==> config.mk <==
export PLATFORM = ihp-sg13g2
export DESIGN_NAME = pe_tilde
export DESIGN_NICKNAME = d
export VERILOG_FILES = /design/src/rtl/pe_tilde.sv
export SDC_FILE = /design/constraint.sdc
export NUM_CORES = 1
export LEC_CHECK = 0
export BUFFER_PORTS_ARGS = -buffer_cell sg13g2_buf_4
export CORE_MARGIN = 24
export CORE_UTILIZATION = 54
export DETAILED_ROUTE_END_ITERATION = 8
export PLACE_DENSITY = 0.88
export SLEW_MARGIN = 10
export SYNTH_ARGS = -nofsm -noshare
export SYNTH_HDL_FRONTEND = slang
export SYNTH_SLANG_ARGS = --single-unit
==> constraint.sdc <==
create_clock -name clk -period 2.9 [get_ports clk]
set_input_delay 0.87 -clock clk [delete_from_list [all_inputs] [get_ports clk]]
set_output_delay 0.87 -clock clk [all_outputs]
set_load 0.02 [all_outputs]
==> src/rtl/pe_tilde.sv <==
// pe_tilde: twiddle-free NTT butterfly processing element.
// Computes top = (a + b) mod q and bot = (a - b) mod q with a two-stage,
// free-running pipeline. The modulus is registered alongside its operands
// so a change of q only affects the pair sampled in the same cycle.
module pe_tilde #(
  parameter int DATA_SIZE_ARB = 16
) (
  input  logic                     clk,
  input  logic                     reset,
  input  logic [DATA_SIZE_ARB-1:0] q,
  input  logic [DATA_SIZE_ARB-1:0] data_top_i,
  input  logic [DATA_SIZE_ARB-1:0] data_bot_i,
  output logic [DATA_SIZE_ARB-1:0] ntt_top_o,
  output logic [DATA_SIZE_ARB-1:0] ntt_bot_o
);

  localparam int W = DATA_SIZE_ARB;

  logic [W-1:0] a_r;
  logic [W-1:0] b_r;
  logic [W-1:0] q_r;

  // One extra bit so the sum carry and the difference borrow are kept.
  logic [W:0]   sum_s;
  logic [W:0]   diff_s;
  logic [W-1:0] top_next_s;
  logic [W-1:0] bot_next_s;

  // Stage 1: capture operands and their modulus together.
  always_ff @(posedge clk) begin
    if (reset) begin
      a_r <= {W{1'b0}};
      b_r <= {W{1'b0}};
      q_r <= {W{1'b0}};
    end else begin
      a_r <= data_top_i;
      b_r <= data_bot_i;
      q_r <= q;
    end
  end

  // Stage 2 datapath: conditional subtract on the sum, conditional add on the difference.
  always_comb begin
    sum_s      = {1'b0, a_r} + {1'b0, b_r};
    diff_s     = {1'b0, a_r} - {1'b0, b_r};
    top_next_s = sum_s[W-1:0];
    bot_next_s = diff_s[W-1:0];

    // The sum reaches at most 2q-2, so a single subtraction reduces it.
    if (sum_s >= {1'b0, q_r}) begin
      top_next_s = sum_s[W-1:0] - q_r;
    end else begin
      top_next_s = sum_s[W-1:0];
    end

    // The borrow bit is set exactly when a_r < b_r; adding q folds the
    // negative difference back into [0, q) modulo 2^W.
    if (diff_s[W]) begin
      bot_next_s = diff_s[W-1:0] + q_r;
    end else begin
      bot_next_s = diff_s[W-1:0];
    end
  end

  // Stage 2: output register, no combinational path from inputs.
  always_ff @(posedge clk) begin
    if (reset) begin
      ntt_top_o <= {W{1'b0}};
      ntt_bot_o <= {W{1'b0}};
    end else begin
      ntt_top_o <= top_next_s;
      ntt_bot_o <= bot_next_s;
    end
  end

endmodule

Word level (Yosys, flattened, before mapping)
Index checks and enable logic that the tools add are counted.
{"block": "word_totals", "reg_bits": 80, "input_bits": 50, "out_inout_bits": 32, "wordCells": 12}
{"block": "op_classes", "addsub": 4, "magnitude_cmp": 1, "muxes": 2}
{"cell": "16-bit 2-to-1 mux", "n": 2}
{"cell": "16-bit by 16-bit adder with 17-bit output", "n": 1}
{"cell": "17-bit by 16-bit >= comparator with 1-bit output", "n": 1}
{"cell": "16-bit by 16-bit subtractor with 17-bit output", "n": 1}
{"cell": "16-bit adder", "n": 1}
{"cell": "16-bit subtractor", "n": 1}

Depth between registers and ports, before layout
Gate-level depths: netlist of the first run.
{"block": "depth", "ltp_word": 3, "depth_mapped": 22, "mapped_depth_nobuf": 16}

Least setup slack after synthesis of the first run
OpenSTA, ideal clock, no wires.
{"block": "synth_path", "kind": "register to register", "startpoint": "register b_r[1]", "endpoint": "register ntt_top_o[0]", "setup_ns": 0.118, "t_arrival_ns": 2.683, "t_required_ns": 2.782, "setup_slack_ns": 0.099, "path_stages_with_launch": 19, "n_path_buf": 2, "synth_period_minus_slack_ns": 2.801, "cell_sequence": "dfrbpq_1 > buf_16 > xnor2_1 > nor3_2 > a221oi_1 > o21ai_1 > o21ai_1 > a221oi_1 > or4_1 > a221oi_1 > o21ai_1 > a221oi_1 > a21o_2 > a21o_1 > a21oi_2 > buf_8 > a221oi_1 > xor2_1 > nor2_1"}
{"block": "synth_via", "elab_chain_len": 3}
{"element": "start, declared", "line_no": "20", "source": "logic [W-1:0] b_r;"}
{"element": "start signal, assigned", "line_no": "33", "source": "b_r <= {W{1'b0}};"}
{"element": "start signal, assigned", "line_no": "37", "source": "b_r <= data_bot_i;"}
{"element": "16-bit by 16-bit adder with 17-bit output", "line_no": "44", "source": "sum_s = {1'b0, a_r} + {1'b0, b_r};"}
{"element": "17-bit by 16-bit >= comparator with 1-bit output", "line_no": "50", "source": "if (sum_s >= {1'b0, q_r}) begin"}
{"element": "16-bit 2-to-1 mux", "line_no": "50"}
{"element": "end signal, assigned", "line_no": "68", "source": "ntt_top_o <= {W{1'b0}};"}
{"element": "end signal, assigned", "line_no": "71", "source": "ntt_top_o <= top_next_s;"}
{"element": "end, declared", "line_no": "13", "source": "output logic [DATA_SIZE_ARB-1:0] ntt_top_o,"}
Every way passes these cells.
A chain may end at the register's enable or synchronous reset.

Final worst setup path of the first run
{"block": "layout_path", "startpoint": "register a_r[1]", "endpoint": "register ntt_bot_o[15]"}
{"block": "layout_via", "elab_chain_len": 3}
{"element": "start, declared", "line_no": "19", "source": "logic [W-1:0] a_r;"}
{"element": "start signal, assigned", "line_no": "32", "source": "a_r <= {W{1'b0}};"}
{"element": "start signal, assigned", "line_no": "36", "source": "a_r <= data_top_i;"}
{"element": "16-bit by 16-bit subtractor with 17-bit output *", "line_no": "45", "source": "diff_s = {1'b0, a_r} - {1'b0, b_r};"}
{"element": "16-bit adder", "line_no": "59", "source": "bot_next_s = diff_s[W-1:0] + q_r;"}
{"element": "16-bit 2-to-1 mux *", "line_no": "58", "source": "if (diff_s[W]) begin"}
{"element": "end signal, assigned", "line_no": "69", "source": "ntt_bot_o <= {W{1'b0}};"}
{"element": "end signal, assigned", "line_no": "72", "source": "ntt_bot_o <= bot_next_s;"}
{"element": "end, declared", "line_no": "14", "source": "output logic [DATA_SIZE_ARB-1:0] ntt_bot_o"}
Every way passes the cells marked *; elsewhere a longest branch is shown, timed or not.

==> results of run 1 <==
[layer usage]
metal,vias to the layer above,GRT usage [%],wire [µm]
Metal2,2565,18.34,11150
Metal4,0,0,1014
Metal5,-,0,0
Metal1,3176,-,-
Metal3,213,12.71,9733
[cells in the mapped netlist (all sizes together), types with 11 or more instances]
master	instances
nor2	84
dfrbpq	80
buf	73
xnor2	69
nand2	63
o21ai	63
nor2b	62
a21oi	49
inv	41
a221oi	34
nor3	25
nand3	22
xor2	20
a21o	16
nand2b	15
nor4	14
or2	14
and2	13
and3	11
[final timing paths]
| check | start | end | slack [ns] | cells past startpoint |
|---|---|---|---|---|
| worst max register to register | a_r[1] | ntt_bot_o[15] | 0.11 | 20 |
| worst min-delay path | q_r[0] | ntt_bot_o[0] | 0.43 | 3 |
| worst min register to register | q_r[0] | ntt_bot_o[0] | 0.43 | 3 |
| worst max-delay path | a_r[1] | ntt_bot_o[15] | 0.11 | 20 |
[registers in the layout (all words and copies together), names as in the netlist]
name	cells
a_r	16
b_r	16
ntt_bot_o	16
ntt_top_o	16
q_r	16
[per-stage QoR]
step | worst slack, ns | std cells
after floorplan | 0.09924 | 900
after global placement | 0.02102 | 977
after detailed placement | -0.06598 | 977
after CTS | -0.07157 | 995
after global routing | -0.07432 | 1027
final | 0.1087 | 1027
[cell families (layout without fill, tap and decap cells)]
logic type	Yosys count	in the layout	synth area share (%)
simple gates	358	358	28.11
compound gates	172	172	16.03
buf+inv	114	241	9.149
xor+xnor	89	89	11.29
flops	80	80	34.25
mux	7	7	1.110
other cells	1	80	0.06342
[area by class of cell]
| cell class | count | area (µm²) |
|---|---|---|
| Clock buffer | 17 | 749.3 |
| Fill cell | 985 | 6271 |
| Inverter | 41 | 234.1 |
| Multi-Input combinational cell | 626 | 6583 |
| Sequential cell | 80 | 3923 |
| Tie cell | 80 | 580.6 |
| Timing Repair Buffer | 183 | 2001 |
[critical path, delay by kind of cell (launching register included)]
kind,cells,cell delay [ns]
flops,1,0.20
mux,1,0.18
compound gates,9,1.10
buf+inv,4,0.43
simple gates,6,0.77
[power by group through the flow]
stage | clock network, mW | registers, mW | logic (mW)
after floorplan | 0 | 1.72 | 0.578
after global placement | 0 | 1.70 | 0.829
after detailed placement | 0 | 1.70 | 0.847
after CTS | 1.19 | 1.69 | 0.855
after global routing | 1.24 | 1.70 | 0.989
final | 1.16 | 1.69 | 0.903
[repair_timing]
item | in CTS | in global routing
gates cloned | 0 | 0
endpoints found under the setup margin | 6 | 32
pin swaps | 1 | 48
setup buffers | 1 | 33
gates resized for setup | 3 | 38
==> flow_summary.toml, run 1 <==
[critical_path]
path_cells = "buf_4, nand2b_2, a221oi_1, or4_1, a221oi_1, buf_2, or3_1, a21o_1, o21ai_1, a21oi_2, buf_1, nor4_2, nand3_1, and3_2, a221oi_1, buf_2, o21ai_1, a21oi_1, mux2_1, a21oi_1"
path_common_cell = "a221oi_1"
end_kind = "flop"
crit_type = "reg2reg"
slowest_delay_ns = 0.22
cpMaxStageDelayCell = "a221oi_1"
crit_path_start_kind = "flop"
arrival_ns = 2.96
worstPathRequired_ns = 3.07
critPathMaxFanout = 6

[final_layout]
final_cell_mix = "85 x buf_4, 83 x buf_1, 80 x nor2_1, 80 x tiehi, 78 x dfrbpq_1"
mostFrequentLayoutCell = "buf_4"
drive_gt1_share_pct = 15.09
final_area_mm2 = 0.01407
area_growth_pct = 22.96
final_nets = 1079
postLayoutCoreUtil_pct = 69.17
diodes = 0

[synthesis]
synth_top_area_share_pct = 34.25
ys_seq_area_share_pct = 34.25
synth_ff_type = "dfrbpq_1"
synthTopCellsByArea = "dfrbpq_1 34%, xnor2_1 8.8%, nor2_1 5.2%"
syn-instance-count = 821
synth_warnings = 1
synth_cell_types = 40
synth_top_area_cell = "dfrbpq_1"
avgSynthCellArea_um2 = 13.94
ys_seq_elements = 80
syn_area_mm2 = 0.01144

[routing]
ant_nets = 0
wl_mm = 21.90
avgViaCountPerCell = 5.797
drtIter0Drc = 387
first_pass_iters = 5
post_drt_wl_per_cell_um = 21.32
drc_errors = 0
via_count = 5954

[grt]
grt_pass1_wl_mm = 33.49
track_usage_pct = 7.617
grt_max_degree = 17
overflow = 0
grt_pass1_vias = 5683
grt_antenna_before_repair = 0

[worst_hold_path]
min_path_type = "reg2reg"

[clock_tree]
cts_root_buffer = "buf_8"
cts.sinks = 80
clkTransAtPathRegs_ns = 0.03
cts_tree = "done"
htree_num_levels = 4
cts.path.max_buffers = 2
cts_hold_buf = 0
clk_latency_ns = 0.30
cts_made_buffers = 17

[floorplan]
top_level_ports = 82
die_area_mm2 = 0.03747
dieWidth_um = 193.6
die_y_um = 193.6
core_area_mm2 = 0.02034
row_count = 37
start_util_pct = 56.26
n_tap_cell = 0

[run_status]
violations = "fanout limit"
outcome = "finished, violations left"

[place]
dp_hpwl_mm = 17.00
place_congestion = 0.4799
portBuffers = 81
dpl_cell_area_mm2 = 0.01289

[sta]
setup_violations = 0
grt_setup_unrepaired = "yes"
hold_ws_ns = 0.4315
hold_viol_final = 0
fin_crit_ns = 2.791
tns_ns = 0
worstMarginPinSlew_ns = 0.3091
max_slew_margin_pct = 87.67
max_freq_mhz = 358.3
finalCritPeriodShare_pct = 96.25
drv_fanout = 1
clock_skew_ns = 0.007489
drv_slew = 0

[pwr]
p_switching_uw = 866.4
sw_frac_of_total_pct = 23.05
power_frac_comb_pct = 24.0
seqPwrFrac_pct = 45.0
leakagePower_nw = 485.7
pwr-share-clk_pct = 31.0
irDropWorstVdd_mv = 7.535
p_per_area_mw_per_mm2 = 267.1
intPower_mw = 2.892
fin_total_pwr_mw = 3.759

[flow_run]
cap_violations = 0
Note: power is estimated with default switching activity, not from simulation.
==> run 2, diff against run 1 <==
--- a/config.mk
+++ b/config.mk
@@ -10,6 +10,7 @@
 export CORE_UTILIZATION = 54
 export DETAILED_ROUTE_END_ITERATION = 8
 export PLACE_DENSITY = 0.88
+export RECOVER_POWER = 100
 export SLEW_MARGIN = 10
 export SYNTH_ARGS = -nofsm -noshare
 export SYNTH_HDL_FRONTEND = slang
==> flow_summary.toml, run 2 (synthesized netlist as in run 1, its figures left out) <==
[routing]
via_count = 5971
avgViaCountPerCell = 5.814
dr_wl_metal4_mm = 1.029
route.metal3.wl_mm = 9.709
drtIter0Drc = 386
ant_nets = 0
wl_metal2_mm = 11.14
post_drt_wl_per_cell_um = 21.31
first_pass_iters = 5
wl_mm = 21.88
drc_errors = 0

[critical_path]
critPathMaxFanout = 6
r2r_setup_slack_ns = 0.11
r2r-end = "ntt_bot_o[15]"
critical_path_buf_inv_count = 4
r2r_cells = 20
path_cells = "buf_4, nand2b_2, a221oi_1, or4_1, a221oi_1, buf_2, or3_1, a21o_1, o21ai_1, a21oi_2, buf_1, nor4_2, nand3_1, and3_2, a221oi_1, buf_2, nor2_2, mux2_1, nand4_1, a21oi_1"
rr_startpoint = "a_r[1]"
arrival_ns = 2.96
crit_path_start_kind = "flop"
slowest_delay_ns = 0.23
cp_top_family = "compound AO/OA/AOI/OAI gates"
worstPathRequired_ns = 3.07
path_common_cell = "a221oi_1"
end_kind = "flop"
cpMaxStageDelayCell = "a221oi_1"
crit_type = "reg2reg"

[final_layout]
drive_gt1_share_pct = 11.88
instances_no_fill = 1027
diodes = 0
final_area_mm2 = 0.01383
final_cell_mix = "116 x buf_1, 80 x nor2_1, 80 x tiehi, 78 x dfrbpq_1, 69 x xnor2_1"
mostFrequentLayoutCell = "buf_1"
final_nets = 1079
postLayoutCoreUtil_pct = 68.00
area_growth_pct = 20.87

[sta]
grt_setup_unrepaired = "yes"
finalCritPeriodShare_pct = 96.26
setup_violations = 0
drv_fanout = 1
fin_crit_ns = 2.792
drv_slew = 0
hold_viol_final = 0
max_slew_margin_pct = 87.67
clock_skew_ns = 0.007707
worstMarginPinSlew_ns = 0.3091
max_freq_mhz = 358.2
fin_ws_ns = 0.1084

[clock_tree]
htree_num_levels = 4
clkTransAtPathRegs_ns = 0.03
cts.path.max_buffers = 2
cts.sinks = 80
cts_tree = "done"
clk_latency_ns = 0.30
cts_hold_buf = 0
cts_made_buffers = 17
cts_root_buffer = "buf_8"

[worst_hold_path]
holdCritStartpoint = "q_r[0]"
min_path_type = "reg2reg"
whs_path_depth = 3
holdPathEnd = "ntt_bot_o[0]"

[grt]
track_usage_pct = 7.617
overflow = 0
grt_max_degree = 17
grt_pass1_wl_mm = 33.49
grt_antenna_before_repair = 0
grt_pass1_vias = 5683

[floorplan]
n_tap_cell = 0
dieWidth_um = 193.6
top_level_ports = 82
die_y_um = 193.6
die_area_mm2 = 0.03747
start_util_pct = 56.26
row_count = 37
core_area_mm2 = 0.02034

[flow_run]
cap_violations = 0

[place]
dpl_cell_area_mm2 = 0.01289
place_ws_ns = -0.06598
dp_cells = 977
dp_hpwl_mm = 17.00
place_congestion = 0.4799
portBuffers = 81

[run_status]
outcome = "finished, violations left"
violations = "fanout limit"

[pwr]
fin_total_pwr_mw = 3.700
irDropWorstVdd_mv = 7.521
p_per_area_mw_per_mm2 = 267.5
leakagePower_nw = 492.9
-- run 2: cell types whose count changed in the layout (fill, tap and decap cells not counted) --
cell and change:
buf_4 -33, buf_1 +33
-- run 2: area by class of cell --
class                           count  area [µm²]
Fill cell                        1003        6510
Tie cell                           80       580.6
Clock buffer                       17       749.3
Inverter                           41       234.1
Timing Repair Buffer              183        1762
Sequential cell                    80        3923
Multi-Input combinational cell    626        6583
-- run 2: worst max path at each step --
stage                 from       endpoint  slack [ns]  depth (start not counted)
detailed placement  b_r[1]  ntt_bot_o[15]       -0.07                         17
finish              a_r[1]  ntt_bot_o[15]        0.11                         20
global route        b_r[1]  ntt_top_o[13]       -0.07                         19
CTS                 a_r[1]  ntt_bot_o[15]       -0.07                         18
floorplan           b_r[1]   ntt_top_o[0]         0.1                         18
global placement    a_r[0]   ntt_bot_o[6]        0.02                         17
-- run 2: tightest hold or removal path: cells and delay by family, from the launching register on --
kind	cells	cell delay (ns)
flops	1	0.23
simple gates	2	0.09
xor+xnor	1	0.07
-- run 2: power by group --
part	total [mW]	switching, mW	internal (mW)
clock network	1.16	0.339	0.824
logic	0.850	0.478	0.372
registers	1.69	0.0441	1.64
total	3.70	0.861	2.84
-- run 2: per-stage QoR --
step	TNS [ns]	hold WS (ns)
4_1_cts	-0.07157	0.4334
2_1_floorplan	0	0.4053
6_report	0	0.4336
3_3_place_gp	0	0.4176
3_5_place_dp	-0.1192	0.4245
5_1_grt	-0.2419	0.4997
-- run 2: what timing repair did --
action | in CTS | in global routing
setup buffers | 1 | 33
setup endpoints to repair | 6 | 32
gates resized for setup | 3 | 38
pin swaps | 1 | 48
-- run 2: metal layers --
| metal | global-route usage [%] | share of wire, % | up-vias |
|---|---|---|---|
| Metal1 | - | - | 3176 |
| Metal5 | 0 | 0 | - |
| Metal3 | 12.71 | 44 | 208 |
| Metal2 | 18.34 | 51 | 2587 |
| Metal4 | 0 | 4.7 | 0 |
